--- src/rtl/bip_core_param.sv ---
// -----------------------------------------------------------------------------
// bip_core_param
//
// Multi-cycle accumulator CPU for the BIP instruction set (HLT, STR, LD, LDI,
// ADD, ADDI, SUB, SUBI). Instructions come from a synchronous program ROM.
// Data memory is reached through a request/ack handshake, so slow memories
// can insert wait states.
//
// Instruction word: {opcode[4:0], operand[OPER_W-1:0]}, OPER_W = DATA_W-5.
// PA_W and DA_W must not exceed OPER_W.
//
// Optional build macro: BIP_BRANCH_EN adds BEQ (01000), BNE (01001) and
// JMP (01010). Without it those opcodes are undefined.
//
// Ports:
//   clk        system clock, rising edge
//   reset_n    asynchronous active-low reset
//   prog_addr  program ROM address (current PC)
//   prog_data  instruction word, valid one cycle after prog_addr
//   dm_addr    data memory address (operand low bits)
//   dm_rd_en   read request, held until dm_ack
//   dm_wr_en   write request, held until dm_ack
//   dm_wdata   write data (accumulator)
//   dm_rdata   read data, sampled in the dm_ack cycle
//   dm_ack     memory completion strobe
//   acc_out    accumulator
//   halted     high while in HALT
//   retire     one-cycle pulse per completed instruction
//   illegal    one-cycle pulse on an undefined opcode
// -----------------------------------------------------------------------------
module bip_core_param #(
  parameter int DATA_W = 16,
  parameter int PA_W   = 11,
  parameter int DA_W   = 11
) (
  input  logic              clk,
  input  logic              reset_n,
  output logic [PA_W-1:0]   prog_addr,
  input  logic [DATA_W-1:0] prog_data,
  output logic [DA_W-1:0]   dm_addr,
  output logic              dm_rd_en,
  output logic              dm_wr_en,
  output logic [DATA_W-1:0] dm_wdata,
  input  logic [DATA_W-1:0] dm_rdata,
  input  logic              dm_ack,
  output logic [DATA_W-1:0] acc_out,
  output logic              halted,
  output logic              retire,
  output logic              illegal
);

  localparam int OPER_W = DATA_W - 5;

  typedef enum logic [2:0] {
    S_FETCH,
    S_DECODE,
    S_EXEC,
    S_MEM,
    S_HALT
  } state_t;

  typedef enum logic [4:0] {
    OP_HLT  = 5'b00000,
    OP_STR  = 5'b00001,
    OP_LD   = 5'b00010,
    OP_LDI  = 5'b00011,
    OP_ADD  = 5'b00100,
    OP_ADDI = 5'b00101,
    OP_SUB  = 5'b00110,
    OP_SUBI = 5'b00111,
    OP_BEQ  = 5'b01000,
    OP_BNE  = 5'b01001,
    OP_JMP  = 5'b01010
  } opcode_t;

  state_t            state, state_d;
  logic [PA_W-1:0]   pc, pc_d, pc_inc;
  logic [DATA_W-1:0] acc, acc_d;
  logic [DATA_W-1:0] ir, ir_d;
  logic              rd_d, wr_d, retire_d, illegal_d;
  logic [4:0]        opcode;
  logic [DATA_W-1:0] op_ext;

  assign opcode = ir[DATA_W-1 -: 5];
  assign op_ext = {{(DATA_W-OPER_W){ir[OPER_W-1]}}, ir[OPER_W-1:0]};
  // Natural PA_W-bit overflow gives the wrap from the top address to 0.
  assign pc_inc = pc + PA_W'(1);

  // NOTE: every signal written here gets a default first, otherwise a path
  // that skips an assignment would infer a latch.
  always_comb begin
    state_d   = state;
    pc_d      = pc;
    acc_d     = acc;
    ir_d      = ir;
    rd_d      = dm_rd_en;
    wr_d      = dm_wr_en;
    retire_d  = 1'b0;
    illegal_d = 1'b0;

    case (state)
      S_FETCH: state_d = S_DECODE;

      S_DECODE: begin
        ir_d    = prog_data;
        state_d = S_EXEC;
      end

      S_EXEC: begin
        case (opcode)
          OP_HLT: begin
            retire_d = 1'b1;
            state_d  = S_HALT;
          end
          OP_LDI, OP_ADDI, OP_SUBI: begin
            if (opcode == OP_LDI)       acc_d = op_ext;
            else if (opcode == OP_ADDI) acc_d = acc + op_ext;
            else                        acc_d = acc - op_ext;
            pc_d     = pc_inc;
            retire_d = 1'b1;
            state_d  = S_FETCH;
          end
          OP_STR: begin
            wr_d    = 1'b1;
            state_d = S_MEM;
          end
          OP_LD, OP_ADD, OP_SUB: begin
            rd_d    = 1'b1;
            state_d = S_MEM;
          end
`ifdef BIP_BRANCH_EN
          OP_BEQ, OP_BNE, OP_JMP: begin
            if ((opcode == OP_JMP) ||
                ((opcode == OP_BEQ) && (acc == '0)) ||
                ((opcode == OP_BNE) && (acc != '0)))
              pc_d = ir[PA_W-1:0];
            else
              pc_d = pc_inc;
            retire_d = 1'b1;
            state_d  = S_FETCH;
          end
`endif
          default: begin
            // Undefined opcode behaves as a NOP that flags itself.
            illegal_d = 1'b1;
            pc_d      = pc_inc;
            retire_d  = 1'b1;
            state_d   = S_FETCH;
          end
        endcase
      end

      S_MEM: begin
        // Strobe, address and write data stay put until the memory answers.
        if (dm_ack) begin
          case (opcode)
            OP_LD:   acc_d = dm_rdata;
            OP_ADD:  acc_d = acc + dm_rdata;
            OP_SUB:  acc_d = acc - dm_rdata;
            default: acc_d = acc;
          endcase
          pc_d     = pc_inc;
          retire_d = 1'b1;
          rd_d     = 1'b0;
          wr_d     = 1'b0;
          state_d  = S_FETCH;
        end
      end

      S_HALT: state_d = S_HALT;

      default: state_d = S_FETCH;
    endcase
  end

  // NOTE: state registers use non-blocking assignments so every register
  // samples the pre-edge values, independent of statement order.
  always_ff @(posedge clk or negedge reset_n) begin
    if (!reset_n) begin
      state    <= S_FETCH;
      pc       <= '0;
      acc      <= '0;
      ir       <= '0;
      dm_rd_en <= 1'b0;
      dm_wr_en <= 1'b0;
      retire   <= 1'b0;
      illegal  <= 1'b0;
    end else begin
      state    <= state_d;
      pc       <= pc_d;
      acc      <= acc_d;
      ir       <= ir_d;
      dm_rd_en <= rd_d;
      dm_wr_en <= wr_d;
      retire   <= retire_d;
      illegal  <= illegal_d;
    end
  end

  assign prog_addr = pc;
  assign dm_addr   = ir[DA_W-1:0];
  assign dm_wdata  = acc;
  assign acc_out   = acc;
  assign halted    = (state == S_HALT);

endmodule
--- config.mk ---
export PLATFORM = asap7
export DESIGN_NAME = bip_core_param
export DESIGN_NICKNAME = d
export VERILOG_FILES = /design/src/rtl/bip_core_param.sv
export SDC_FILE = /design/constraint.sdc
export NUM_CORES = 1
export LEC_CHECK = 0
export ABC_CLOCK_PERIOD_IN_PS = 360
export BUFFER_PORTS_ARGS = -buffer_cell BUFx2_ASAP7_75t_R
export CORE_MARGIN = 1
export CORE_UTILIZATION = 50
export CORNER = BC
export CTS_BUF_LIST = BUFx8_ASAP7_75t_R
export CTS_CLUSTER_DIAMETER = 5
export CTS_CLUSTER_SIZE = 30
export DETAILED_ROUTE_END_ITERATION = 7
export PLACE_DENSITY = 0.85
export SYNTH_ARGS = -nofsm -noshare
export SYNTH_HDL_FRONTEND = slang
export SYNTH_SLANG_ARGS = --single-unit
--- constraint.sdc ---
# times in ps, capacitances in fF
create_clock -name clk -period 360 [get_ports clk]
set_clock_uncertainty 20 [all_clocks]
set_input_delay 90 -clock clk [delete_from_list [all_inputs] [get_ports clk]]
set_output_delay 90 -clock clk [all_outputs]
set_load 1 [all_outputs]
---- After elaboration in Yosys (flattened, before gate mapping) ----
Cells that the tools add are included.
storage, ports and cells
  flip-flop bits (word level) ............. 50
  output and inout bits ................... 59
  logic and storage cells ................. 64
operators by class
  add/sub/neg operators ................... 5
  equal/unequal tests ..................... 17
  multiplexer cells ....................... 22
  reductions and logical operators ........ 12
operator list
  kind                   count
  $mux 16                4
  $pmux 16 s3            1
  $add 16x16->16         2
  $pmux 16 s2            1
  $sub 16x16->16         2
  $mux 11                2
  $pmux 11 s2            1
  $eq 5x3->1 const B     4
  $pmux 3 s5             1
  $add 11x1->11 const B  1
  $eq 5x2->1 const B     2
  $reduce_and 3->1       3
  $reduce_or 8->1        1
  $mux 1                 7
  $eq 3x2->1 const B     2
  $ne 2x2->1 const B     3
  $pmux 1 s2             3
  $pmux 3 s2             1
  $reduce_or 3->1        2
  $eq 5x1->1 const B     1
  $logic_not 5->1        1
  $reduce_or 5->1        1
  $ne 2x1->1 const B     2
  $ne 4x4->1 const B     1
  other kinds (7)        7

---- Logic depth before layout (Yosys ltp) ----
Gate-level depths: netlist (run 1).
  depth after elaboration ................. 5
  gate-level depth with buffers ........... 15

---- Least setup slack after synthesis (run 1) ----
No wires, ideal clock.
  path type ............................... reg-to-reg
  start ................................... reg ir[15]
  end ..................................... reg acc[14] (netlist: acc_out[14])
  library setup time ...................... 5.9 ps
  data arrival time ....................... 368.6 ps
  required time ........................... 334.1 ps
  slack ................................... -34.6 ps
  cell stages (with the launch flop) ...... 15
  path buffers ............................ 1
  period minus slack after synthesis ...... 394.6 ps
  path through ............................ DFFASRHQNx1 -> NAND2x1 -> OR4x1 -> BUFx2 -> AND2x2 -> XNOR2x2 -> FAx1 -> NOR2x1 -> AO31x2 -> MAJx2 -> AO221x1 -> AO21x1 -> OA21x2 -> OR4x1 -> OA211x2
on the way
  cells in the longest elaborated chain, start to end .. 5
  elaborated cells on any way between the ends .. 16
RTL lines
  element                   line      source
  start: declaration        79        logic [DATA_W-1:0] ir, ir_d;
  start signal: assignment  192       ir <= ir_d;
  $eq 5x3->1                110, 117
  $mux 16                   117       else if (opcode == OP_ADDI) acc_d = acc + op_ext;
  $mux 16                   116       if (opcode == OP_LDI) acc_d = op_ext;
  $mux 16                   110       case (opcode)
  $pmux 16 s2               101       case (state)
  end signal: assignment    182       acc <= '0;
  end signal: assignment    191       acc <= acc_d;
  end: declaration          78        logic [DATA_W-1:0] acc, acc_d;
Several ways; a longest one is shown, not always the timed one. The select of a mux whose other input is x is not followed.
A chain may end at the register's enable or synchronous reset.

---- Worst setup path after layout (run 1) ----
  start ................................... reg ir[14]
  end ..................................... reg acc[11] (netlist: acc_out[11])
The elaborated chain is that of the path after synthesis.

==> results of run 1 <==
[cell type report]
class | count | area [sq um] | area share
Tap cell | 100 | 2.92 | 0.0258
Multi-Input combinational cell | 595 | 66.7 | 0.589
Clock buffer | 5 | 0.875 | 0.00773
Tie cell | 50 | 2.19 | 0.0193
Sequential cell | 50 | 19.0 | 0.167
Timing Repair Buffer | 215 | 17.9 | 0.158
Inverter | 72 | 3.19 | 0.0282
Clock inverter | 3 | 0.496 | 0.00438
[flip-flops by register name, indices dropped and copies added (netlist names)]
name       cells
acc_out       16
dm_rd_en       1
dm_wr_en       1
illegal        1
ir            16
prog_addr     11
retire         1
state          3
[cells by family after synthesis]
logic type      synth area share
fa+ha+maj                 0.0181
simple gates               0.310
flops                      0.200
other cells             0.000461
buf+inv                    0.101
compound gates             0.250
xor+xnor                   0.121
[metal layers]
| metal | track usage | vias to the layer above | wire length [um] |
|---|---|---|---|
| M1 | - | 3126 | - |
| M2 | 0.247 | 4408 | 764 |
| M3 | 0.236 | 641 | 1160 |
| M4 | 0.0243 | 71 | 281 |
| M5 | 0.0195 | 0 | 64 |
| M6 | 0 | 0 | 0 |
| M7 | 0 | - | 0 |
[metrics by stage]
stage                     worst slack, ps  TNS (ps)
final                               0.688         0
after CTS                          -0.481    -0.519
after global routing                -3.70     -11.4
after floorplan                     -22.5      -140
after detailed placement            -41.3      -332
after global placement              -36.9      -299
[timing repair]
item / in CTS / in global routing
gates resized for setup: 0 / 4
setup buffers: 4 / 2
pin swaps: 2 / 4
setup endpoints to repair: 2 / 8
[tightest hold or removal path, stage by stage (launching register included)]
cell and delay, ps:
DFFASRHQNx1 39, INVx1 8, AO32x1 15
[synthesized netlist by cell type (28+ instances only)]
master / instances / share of area
AND2x2: 41 / 0.038
AND3x1: 41 / 0.038
AND4x1: 28 / 0.030
AO21x1: 69 / 0.064
BUFx2: 66 / 0.051
DFFASRHQNx1: 50 / 0.20
INVx1: 71 / 0.033
NAND2x1: 34 / 0.031
NOR2x1: 46 / 0.042
OA211x2: 28 / 0.034
OR3x1: 40 / 0.037
OR4x1: 30 / 0.032
XNOR2x2: 54 / 0.091
[worst min-delay path by stage]
stage | start | to | slack (ps) | depth (start not counted)
2_1_floorplan | dm_rd_en$_DFFE_PN0P_ | dm_rd_en$_DFFE_PN0P_ | 28 | 2
5_1_grt | dm_rd_en$_DFFE_PN0P_ | dm_rd_en$_DFFE_PN0P_ | 31 | 2
4_1_cts | dm_rd_en$_DFFE_PN0P_ | dm_rd_en$_DFFE_PN0P_ | 29 | 2
3_5_place_dp | dm_rd_en$_DFFE_PN0P_ | dm_rd_en$_DFFE_PN0P_ | 29 | 2
6_report | dm_rd_en$_DFFE_PN0P_ | dm_rd_en$_DFFE_PN0P_ | 28 | 2
3_3_place_gp | dm_rd_en$_DFFE_PN0P_ | dm_rd_en$_DFFE_PN0P_ | 29 | 2
[where the power goes]
part | internal [mW] | switching (mW) | total, mW
clock network | 0.0695 | 0.0829 | 0.152
registers | 0.331 | 0.0972 | 0.428
logic | 1.50 | 1.28 | 2.78
total | 1.90 | 1.46 | 3.36
==> summary.txt, run 1 <==
Run status
  – Outcome: complete, no violations

Finish
  – Final Cell Area: 113 sq um
  – Final Non-Filler Cells: 1,090
  – Area Overhead vs Synth: 19.2%
  – # fillers: 973
  – Nets: 1,026
  – Commonest non-fill, non-tap cell in the layout: BUFx3
  – Post-layout util: 0.611
  – Most frequent cells in the layout: 115 x BUFx3, 93 x BUFx2, 70 x INVx1, 67 x AO21x1, 54 x XNOR2x2
  – Share of post-route cells with drive strength above 1: 0.449
  – Antenna cell count: 0

Floorplanning
  – Die area: 249 sq um
  – Num rows: 50
  – Core area: 185 sq um
  – Die W: 15.8 um
  – Initial cell density of the core: 0.513
  – Die Span Y: 15.8 um
  – IO Count: 94

Placed design
  – DP HPWL: 1.81 mm
  – Placed cell count: 1,076
  – Port Buffers: 93
  – Post-DP Area: 111 sq um
  – Gpl congestion: 0.580

Worst setup path
  – RR Startpoint: ir[14]$_DFFE_PN0P_
  – Worst r2r path cells: 13
  – R2r setup slk: 0.7 ps
  – CP Class: reg -> reg
  – Required @ worst endpoint: 376 ps
  – CP cell instances: BUFx3 -> AND3x2 -> BUFx6f -> NAND2x1 -> BUFx6f -> AND4x1 -> OR4x1 -> OR5x1 -> OA221x2 -> OA21x2 -> AND3x1 -> OR4x1 -> AO22x2
  – Worst setup path endpoint: acc_out[11]$_DFFE_PN0P_
  – Slowest Stage Delay on Critical Path: 47 ps
  – Crit. path cell count: 13
  – Worst-path fanout max: 20
  – RR Endpoint: acc_out[11]$_DFFE_PN0P_
  – Arr. time, crit path: 375 ps
  – CP bufs+invs: 3
  – Worst setup SP type: flip-flop
  – Crit end category: flip-flop
  – Worst path top cell family by delay: simple AND/OR/NAND/NOR gates
  – Critical Path Start: ir[14]$_DFFE_PN0P_
  – Worst path slowest cell: DFFASRHQNx1

Power
  – Maximum vdd ir drop: 10,200 uV
  – Lkg Pwr: 73.4 nW
  – Total Power: 3.36 mW
  – PwrDens: 29,700 mW/mm^2

Clocking
  – Worst-Skew Late Latency: 41 ps
  – CTS buffer count: 5
  – CTS clock-pin slew for the worst setup and hold paths: 16 ps
  – Clk root buf: BUFx8
  – Count of hold-fix buffers inserted at cts: 0
  – CTS max path bufs: 2
  – TritonCTS clock tree: done
  – Clk sinks: 50
  – H-tree depth: 2

Synthesis
  – Synth Instances: 800
  – Post-synthesis cell area: 95.0 sq um
  – Async S/R FF share, synth: 1.00
  – Syn. warnings: 1
  – Distinct cells, synth: 50
  – Seq/Total Area, Yosys: 0.200
  – Syn Area/Cell: 0.119 sq um
  – Synth Register Bits: 50
  – Synth Flop Type: DFFASRHQNx1

Timing
  – Final slew viol count: 0
  – Final hold slack: 28.3 ps
  – Final setup viols: 0
  – Fin crit share: 0.998
  – RSZ-0062 raised after global routing: true
  – Relative slew margins: 0.446
  – Worst Tran Pin Value: 177 ps
  – Fin crit period: 359 ps
  – Final hold violations: 0
  – Achievable Freq: 2780 MHz

Global routing
  – Total global routing overflow: 0
  – Largest net degree at the start of global routing: 51
  – First-pass GRT wire length: 3.61 mm
  – Vias in the first global route: 7,634
  – Gr usage total: 0.109

Drt
  – Routed wire per std cell: 2.08 um
  – Vias per cell: 7.57
  – DR vias: 8,246
  – Antenna Nets Post-Route: 0
  – Drt drc: 0
  – Final WL: 2.27 mm
  – First-pass detailed-route iteration total: 4
  – Drt first-iter violations: 300

Job
  – Number of max-cap violations: 0

Worst hold path
  – Min-delay worst type: reg -> reg
Power figures use the tool's default switching activity.
==> inputs of run 2 (changes only) <==
Settings changed: ABC_CLOCK_PERIOD_IN_PS 360 to 320.
Clock period 360 ps to 320 ps, I/O delays scaled along.
==> run 2 against run 1 <==
  * The flow now finishes with violations (setup timing)
  * First-iteration DRC count down 34%
  * Setup slack worse by 38 ps
  * Flip-flop and latch count unchanged
  * Via count is 4.4% higher
  * Cell count is 7.1% higher
  * Critical path depth unchanged
  * Wire length up 10%
  * Non-clock buffer count up 77
  * Die area unchanged
  * Core utilization increased by 4.7 points
  * Sequential power grew 11%
  * Largest cell class unchanged
==> summary.txt, run 2 (synthesized netlist as in run 1, its figures left out) <==
Worst setup path
  – RR Endpoint: acc_out[14]$_DFFE_PN0P_
  – Worst setup path endpoint: acc_out[14]$_DFFE_PN0P_
  – Arr. time, crit path: 374 ps (about the same)
  – Worst path most repeated cell: OR4x1
  – CP Class: reg -> reg
  – RR Startpoint: ir[15]$_DFFE_PN0P_
  – Worst r2r path cells: 13 (unchanged)
  – CP cell instances: NAND2x1 -> OR4x1 -> AND2x4 -> XNOR2x2 -> FAx1 -> NOR2x1 -> AO31x2 -> MAJx2 -> AO221x2 -> AO21x2 -> OA21x2 -> OR4x1 -> OA211x2
  – Crit. path cell count: 13 (unchanged)
  – Worst path top cell family by delay: compound AO/OA/AOI/OAI gates
  – CP bufs+invs: 0 (-3)
  – R2r setup slk: -37 ps (-38 ps)
  – Slowest Stage Delay on Critical Path: 52 ps (+5 ps)
  – Crit end category: flip-flop
  – Worst setup SP type: flip-flop
  – Required @ worst endpoint: 336 ps (-39 ps)
  – Worst path slowest cell: DFFASRHQNx1
  – Critical Path Start: ir[15]$_DFFE_PN0P_
  – Worst-path fanout max: 4 (-80%)

Finish
  – Final Cell Area: 122 sq um (+7.8%)
  – Commonest non-fill, non-tap cell in the layout: BUFx3
  – Nets: 1,103 (+7.5%)
  – Antenna cell count: 0 (unchanged)
  – Reg area: 19.0 sq um (unchanged)
  – Post-layout util: 0.659 (+0.0475)
  – Most frequent cells in the layout: 179 x BUFx3, 90 x BUFx2, 68 x INVx1, 67 x AO21x1, 54 x XNOR2x2
  – Area Overhead vs Synth: 28.4%
  – Share of post-route cells with drive strength above 1: 0.498 (+0.0482)
  – Area of the multi-input gates: 67.5 sq um (+1.3%)
  – # fillers: 912 (-6.3%)

Floorplanning
  – Die Span Y: 15.8 um (unchanged)
  – Initial cell density of the core: 0.513 (unchanged)
  – Die area: 249 sq um (unchanged)
  – Num rows: 50 (unchanged)
  – Core area: 185 sq um (unchanged)
  – IO Count: 94 (unchanged)
  – Die W: 15.8 um (unchanged)

Global routing
  – Total global routing overflow: 0 (unchanged)
  – Largest net degree at the start of global routing: 51 (unchanged)
  – Gr usage total: 0.119 (+0.00989)
  – Vias in the first global route: 8,014 (+5.0%)
  – First-pass GRT wire length: 3.86 mm (+7.1%)

Timing
  – Worst Tran Pin Value: 185 ps (+8.02 ps)
  – TNS Setup: -326 ps (-326 ps)
  – Final setup margin: -37.2 ps (-37.9 ps)
  – Relative slew margins: 0.421 (-0.0251)
  – RSZ-0062 raised after global routing: true
  – Final hold violations: 0 (unchanged)
  – Final setup viols: 12 (+12)
  – Fin crit share: 1.12 (+0.118)
  – Final slew viol count: 0 (unchanged)
  – Fin crit period: 357 ps (-2.08 ps)
  – Achievable Freq: 2800 MHz (+0.58%)

Run status
  – Failing checks: setup timing
  – Outcome: finished, violations left

Drt
  – Wl on M2: 810 um (+6.0%)
  – M3 wire len: 1.32 mm (+15%)
  – Vias per cell: 7.37 (-2.5%)
  – M4 Routed Length: 300 um (+6.8%)
  – Drt drc: 0 (unchanged)
  – Routed wire per std cell: 2.14 um (+2.8%)
  – DR vias: 8,606 (+4.4%)
  – Antenna Nets Post-Route: 0 (unchanged)
  – First-pass detailed-route iteration total: 4 (unchanged)
  – Drt first-iter violations: 198 (-34%)
  – Final WL: 2.49 mm (+10%)

Placed design
  – DP HPWL: 1.87 mm (+3.7%)
  – Gpl congestion: 0.579 (about the same)
  – Post-DP Area: 115 sq um (+3.9%)
  – Port Buffers: 93 (unchanged)

Clocking
  – Worst-Skew Late Latency: 39 ps (about the same)
  – Clk sinks: 50 (unchanged)
  – CTS max path bufs: 2 (unchanged)
  – H-tree depth: 2 (unchanged)
  – TritonCTS clock tree: done
  – Clk root buf: BUFx8
  – CTS buffer count: 5 (unchanged)
  – CTS clock-pin slew for the worst setup and hold paths: 16 ps (about the same)

Power
  – Total Power: 4.17 mW (+24%)
  – Lkg Pwr: 82.6 nW (+13%)
  – Maximum vdd ir drop: 10,800 uV (+5.9%)
  – PwrDens: 34,200 mW/mm^2 (+15%)

Job
  – Number of max-cap violations: 0 (unchanged)

Worst hold path
  – Min-delay worst type: reg -> reg
## run 2: cell type report
type                            instances  area share
Clock buffer                            5     0.00717
Clock inverter                          3     0.00454
Inverter                               72      0.0265
Multi-Input combinational cell        595       0.554
Sequential cell                        50       0.155
Tap cell                              100      0.0239
Tie cell                               50      0.0179
Timing Repair Buffer                  292       0.211
## run 2: power by group
| part | internal (mW) | leakage, nW | switching [mW] |
|---|---|---|---|
| Sequential | 0.372 | 5.78 | 0.103 |
| Clock | 0.0803 | 1.04 | 0.0968 |
| Combinational | 1.96 | 75.8 | 1.55 |
| Total | 2.42 | 82.6 | 1.75 |
## run 2: worst register-to-register path: stages (launching register included)
cell,delay [ps]
DFFASRHQNx1,52
NAND2x1,13
OR4x1,33
AND2x4,19
XNOR2x2,20
FAx1,28
NOR2x1,14
AO31x2,18
MAJx2,22
AO221x2,29
AO21x2,25
OA21x2,16
OR4x1,22
OA211x2,26
## run 2: repair_timing
| item | 4_1_cts | 5_1_grt |
|---|---|---|
| resized for setup | 35 | 13 |
| gates cloned | 5 | 0 |
| endpoints found under the setup margin | 12 | 14 |
| setup buffers | 26 | 6 |
| pin swaps | 35 | 20 |
| hold buffers | 0 | 0 |
## run 2: stage by stage
step	std cells	hold slack [ps]	setup WS, ps
floorplan	849	27.7	-58.1
CTS	1162	28.5	-34.7
global placement	1123	28.1	-67.3
global route	1167	31.6	-45.1
detailed placement	1123	28.3	-71.6
finish	1167	28.0	-37.2
## run 2: worst min path at each step
stage,startpoint,endpoint,slack (ps),cells past startpoint
4_1_cts,dm_rd_en$_DFFE_PN0P_,dm_rd_en$_DFFE_PN0P_,28,2
2_1_floorplan,dm_rd_en$_DFFE_PN0P_,dm_rd_en$_DFFE_PN0P_,28,2
3_5_place_dp,dm_rd_en$_DFFE_PN0P_,dm_rd_en$_DFFE_PN0P_,28,2
3_3_place_gp,dm_rd_en$_DFFE_PN0P_,dm_rd_en$_DFFE_PN0P_,28,2
6_report,dm_rd_en$_DFFE_PN0P_,dm_rd_en$_DFFE_PN0P_,28,2
5_1_grt,prog_data[9],ir[9]$_DFFE_PN0P_,32,2
## run 2: routing by layer
layer / part of all wire / global-route usage / vias to the layer above
M7: 0 / 0 / -
M6: 0 / 0 / 0
M5: 0.023 / 0.0162 / 0
M4: 0.12 / 0.0240 / 66
M3: 0.53 / 0.268 / 659
M2: 0.32 / 0.264 / 4604
M1: - / - / 3277
==> inputs of run 3 (changes only) <==
Settings changed: PLACE_DENSITY 0.85 to 0.83.
==> run 3 against run 2 <==
  * The run still ends with setup timing unresolved
  * Cell count shrank 2.1%
  * Via count shrank 1.6%
  * Critical path depth is the same
  * First-iteration DRC count grew 27%
  * Register-to-register slack gained 2 ps
  * Combinational power shrank 5%
  * Non-clock buffer count shrank 26
  * Power shrank 3.9%
  * Largest cell class unchanged
  * Sequential power grew 1%
==> summary.txt, run 3 (synthesized netlist as in run 1, its figures left out) <==
Run status
  – Outcome: finished, violations left
  – Failing checks: setup timing

Finish
  – Final Cell Area: 118 sq um (-3.0%)
  – Antenna cell count: 0 (unchanged)
  – Share of post-route cells with drive strength above 1: 0.478 (-0.0197)
  – Most frequent cells in the layout: 160 x BUFx3, 94 x BUFx2, 70 x INVx1, 68 x AO21x1, 54 x XNOR2x2
  – Nets: 1,078 (-2.3%)
  – Area Overhead vs Synth: 24.6%
  – Post-layout util: 0.639 (-0.0198)
  – Commonest non-fill, non-tap cell in the layout: BUFx3
  – Final Non-Filler Cells: 1,142 (-2.1%)

Global routing
  – First-pass GRT wire length: 3.70 mm (-4.2%)
  – Largest net degree at the start of global routing: 51 (unchanged)
  – Total global routing overflow: 0 (unchanged)
  – Vias in the first global route: 7,879 (-1.7%)
  – Gr usage total: 0.113 (-0.00618)

Clocking
  – CTS clock-pin slew for the worst setup and hold paths: 16 ps (about the same)
  – Count of hold-fix buffers inserted at cts: 0 (unchanged)
  – CTS buffer count: 5 (unchanged)
  – Worst-Skew Late Latency: 39 ps (about the same)
  – Clk root buf: BUFx8
  – H-tree depth: 2 (unchanged)
  – TritonCTS clock tree: done
  – Clk sinks: 50 (unchanged)
  – CTS max path bufs: 2 (unchanged)

Drt
  – First-pass detailed-route iteration total: 4 (unchanged)
  – Wl on M2: 762 um (-5.9%)
  – M3 wire len: 1.21 mm (-8.9%)
  – Final WL: 2.31 mm (-7.3%)
  – Routed wire per std cell: 2.02 um (-5.3%)
  – Drt first-iter violations: 252 (+27%)
  – M4 Routed Length: 285 um (-5.0%)
  – DR vias: 8,469 (-1.6%)
  – Vias per cell: 7.42 (+0.56%)
  – Antenna Nets Post-Route: 0 (unchanged)
  – Drt drc: 0 (unchanged)

Floorplanning
  – Die area: 249 sq um (unchanged)
  – Die Span Y: 15.8 um (unchanged)
  – Die W: 15.8 um (unchanged)
  – Num rows: 50 (unchanged)
  – IO Count: 94 (unchanged)
  – Initial cell density of the core: 0.513 (unchanged)
  – Core area: 185 sq um (unchanged)

Timing
  – Achievable Freq: 2820 MHz (+0.65%)
  – Final setup viols: 12 (unchanged)
  – Final slew viol count: 0 (unchanged)
  – Fin crit share: 1.11 (-0.00722)
  – Final setup margin: -34.9 ps (+2.31 ps)
  – Worst Tran Pin Value: 182 ps (-3.86 ps)
  – Fin crit period: 355 ps (-2.31 ps)
  – RSZ-0062 raised after global routing: true
  – Final hold violations: 0 (unchanged)
  – Relative slew margins: 0.433 (+0.0121)

Worst hold path
  – Min-delay worst type: reg -> reg

Worst setup path
  – Arr. time, crit path: 371 ps (-3 ps)
  – CP Class: reg -> reg
  – Worst setup SP type: flip-flop
  – Required @ worst endpoint: 336 ps (about the same)
  – Worst-path fanout max: 4 (unchanged)
  – Crit end category: flip-flop

Placed design
  – Post-DP Area: 115 sq um (-0.13%)
  – Pre-CTS WS: -68.2 ps (+3.38 ps)
  – Gpl congestion: 0.590 (+1.9%)
  – Port Buffers: 93 (unchanged)
  – DP HPWL: 1.84 mm (-1.5%)
  – Placed cell count: 1,122 (-0.089%)

Power
  – Maximum vdd ir drop: 11,900 uV (+10%)
  – Lkg Pwr: 78.5 nW (-5.0%)
  – PwrDens: 33,900 mW/mm^2 (-0.87%)

Job
  – Number of max-cap violations: 0 (unchanged)
==> run 3: changes by cell type in the layout (fill, tap and decap cells not counted), sizes merged <==
cell / delta
BUF: -26
OR4: +1
==> run 3: cell type report <==
type | count | area (sq um)
sequential | 50 | 19.0
clock buffer | 5 | 0.875
timing repair buffer | 266 | 22.6
multi-input combinational | 596 | 67.0
clock inverter | 3 | 0.554
fill | 982 | 66.9
tap | 100 | 2.92
tie | 50 | 2.19
inverter | 72 | 3.19
==> run 3: report_power, final <==
| group | switching [mW] | internal (mW) | total (mW) |
|---|---|---|---|
| Sequential | 0.108 | 0.372 | 0.480 |
| Clock | 0.0957 | 0.0802 | 0.176 |
| Combinational | 1.49 | 1.87 | 3.35 |
==> run 3: final timing paths <==
kind                                       from                        to  cells past startpoint  slack (ps)
max                          ir[13]$_DFFE_PN0P_   acc_out[14]$_DFFE_PN0P_                     13         -35
min                        dm_rd_en$_DFFE_PN0P_      dm_rd_en$_DFFE_PN0P_                      2          27
max reg2reg                  ir[13]$_DFFE_PN0P_   acc_out[14]$_DFFE_PN0P_                     13         -35
min reg2reg                dm_rd_en$_DFFE_PN0P_      dm_rd_en$_DFFE_PN0P_                      2          27
max in group asynchronous               reset_n  prog_addr[4]$_DFFE_PN0P_                      1         189
min in group asynchronous               reset_n         ir[2]$_DFFE_PN0P_                      1          51
==> run 3: worst max-delay path, stage by stage, from the launching register on <==
cell and delay [ps]:
DFFASRHQNx1 43, BUFx6f 17, OR4x1 33, AND2x4 17, XNOR2x2 20, FAx1 28
NOR2x1 14, AO31x2 18, MAJx2 22, AO221x2 28, AO21x2 24, OA21x2 15
OR4x1 22, OA211x2 26
==> run 3: repair_timing <==
item                       in CTS  in global routing
pin swaps                      11                 12
setup buffers                   8                  5
hold endpoints to repair        0                  0
resized for setup               9                  4
cloned                          2                  0
setup endpoints to repair      15                 16
==> run 3: per-stage QoR <==
stage,power (mW),hold slack [ps],TNS [ps]
2_1_floorplan,3.04,27.7,-530
3_3_place_gp,3.71,28.1,-670
3_5_place_dp,3.73,27.4,-695
4_1_cts,3.98,27.6,-289
5_1_grt,4.15,29.2,-419
6_report,4.01,27.0,-306
==> run 3: layer usage <==
| metal | track usage | up-vias | part of all wire |
|---|---|---|---|
| M3 | 0.249 | 603 | 0.52 |
| M6 | 0 | 0 | 0 |
| M2 | 0.253 | 4581 | 0.33 |
| M5 | 0.0190 | 0 | 0.024 |
| M7 | 0 | - | 0 |
| M4 | 0.0219 | 54 | 0.12 |
| M1 | - | 3231 | - |
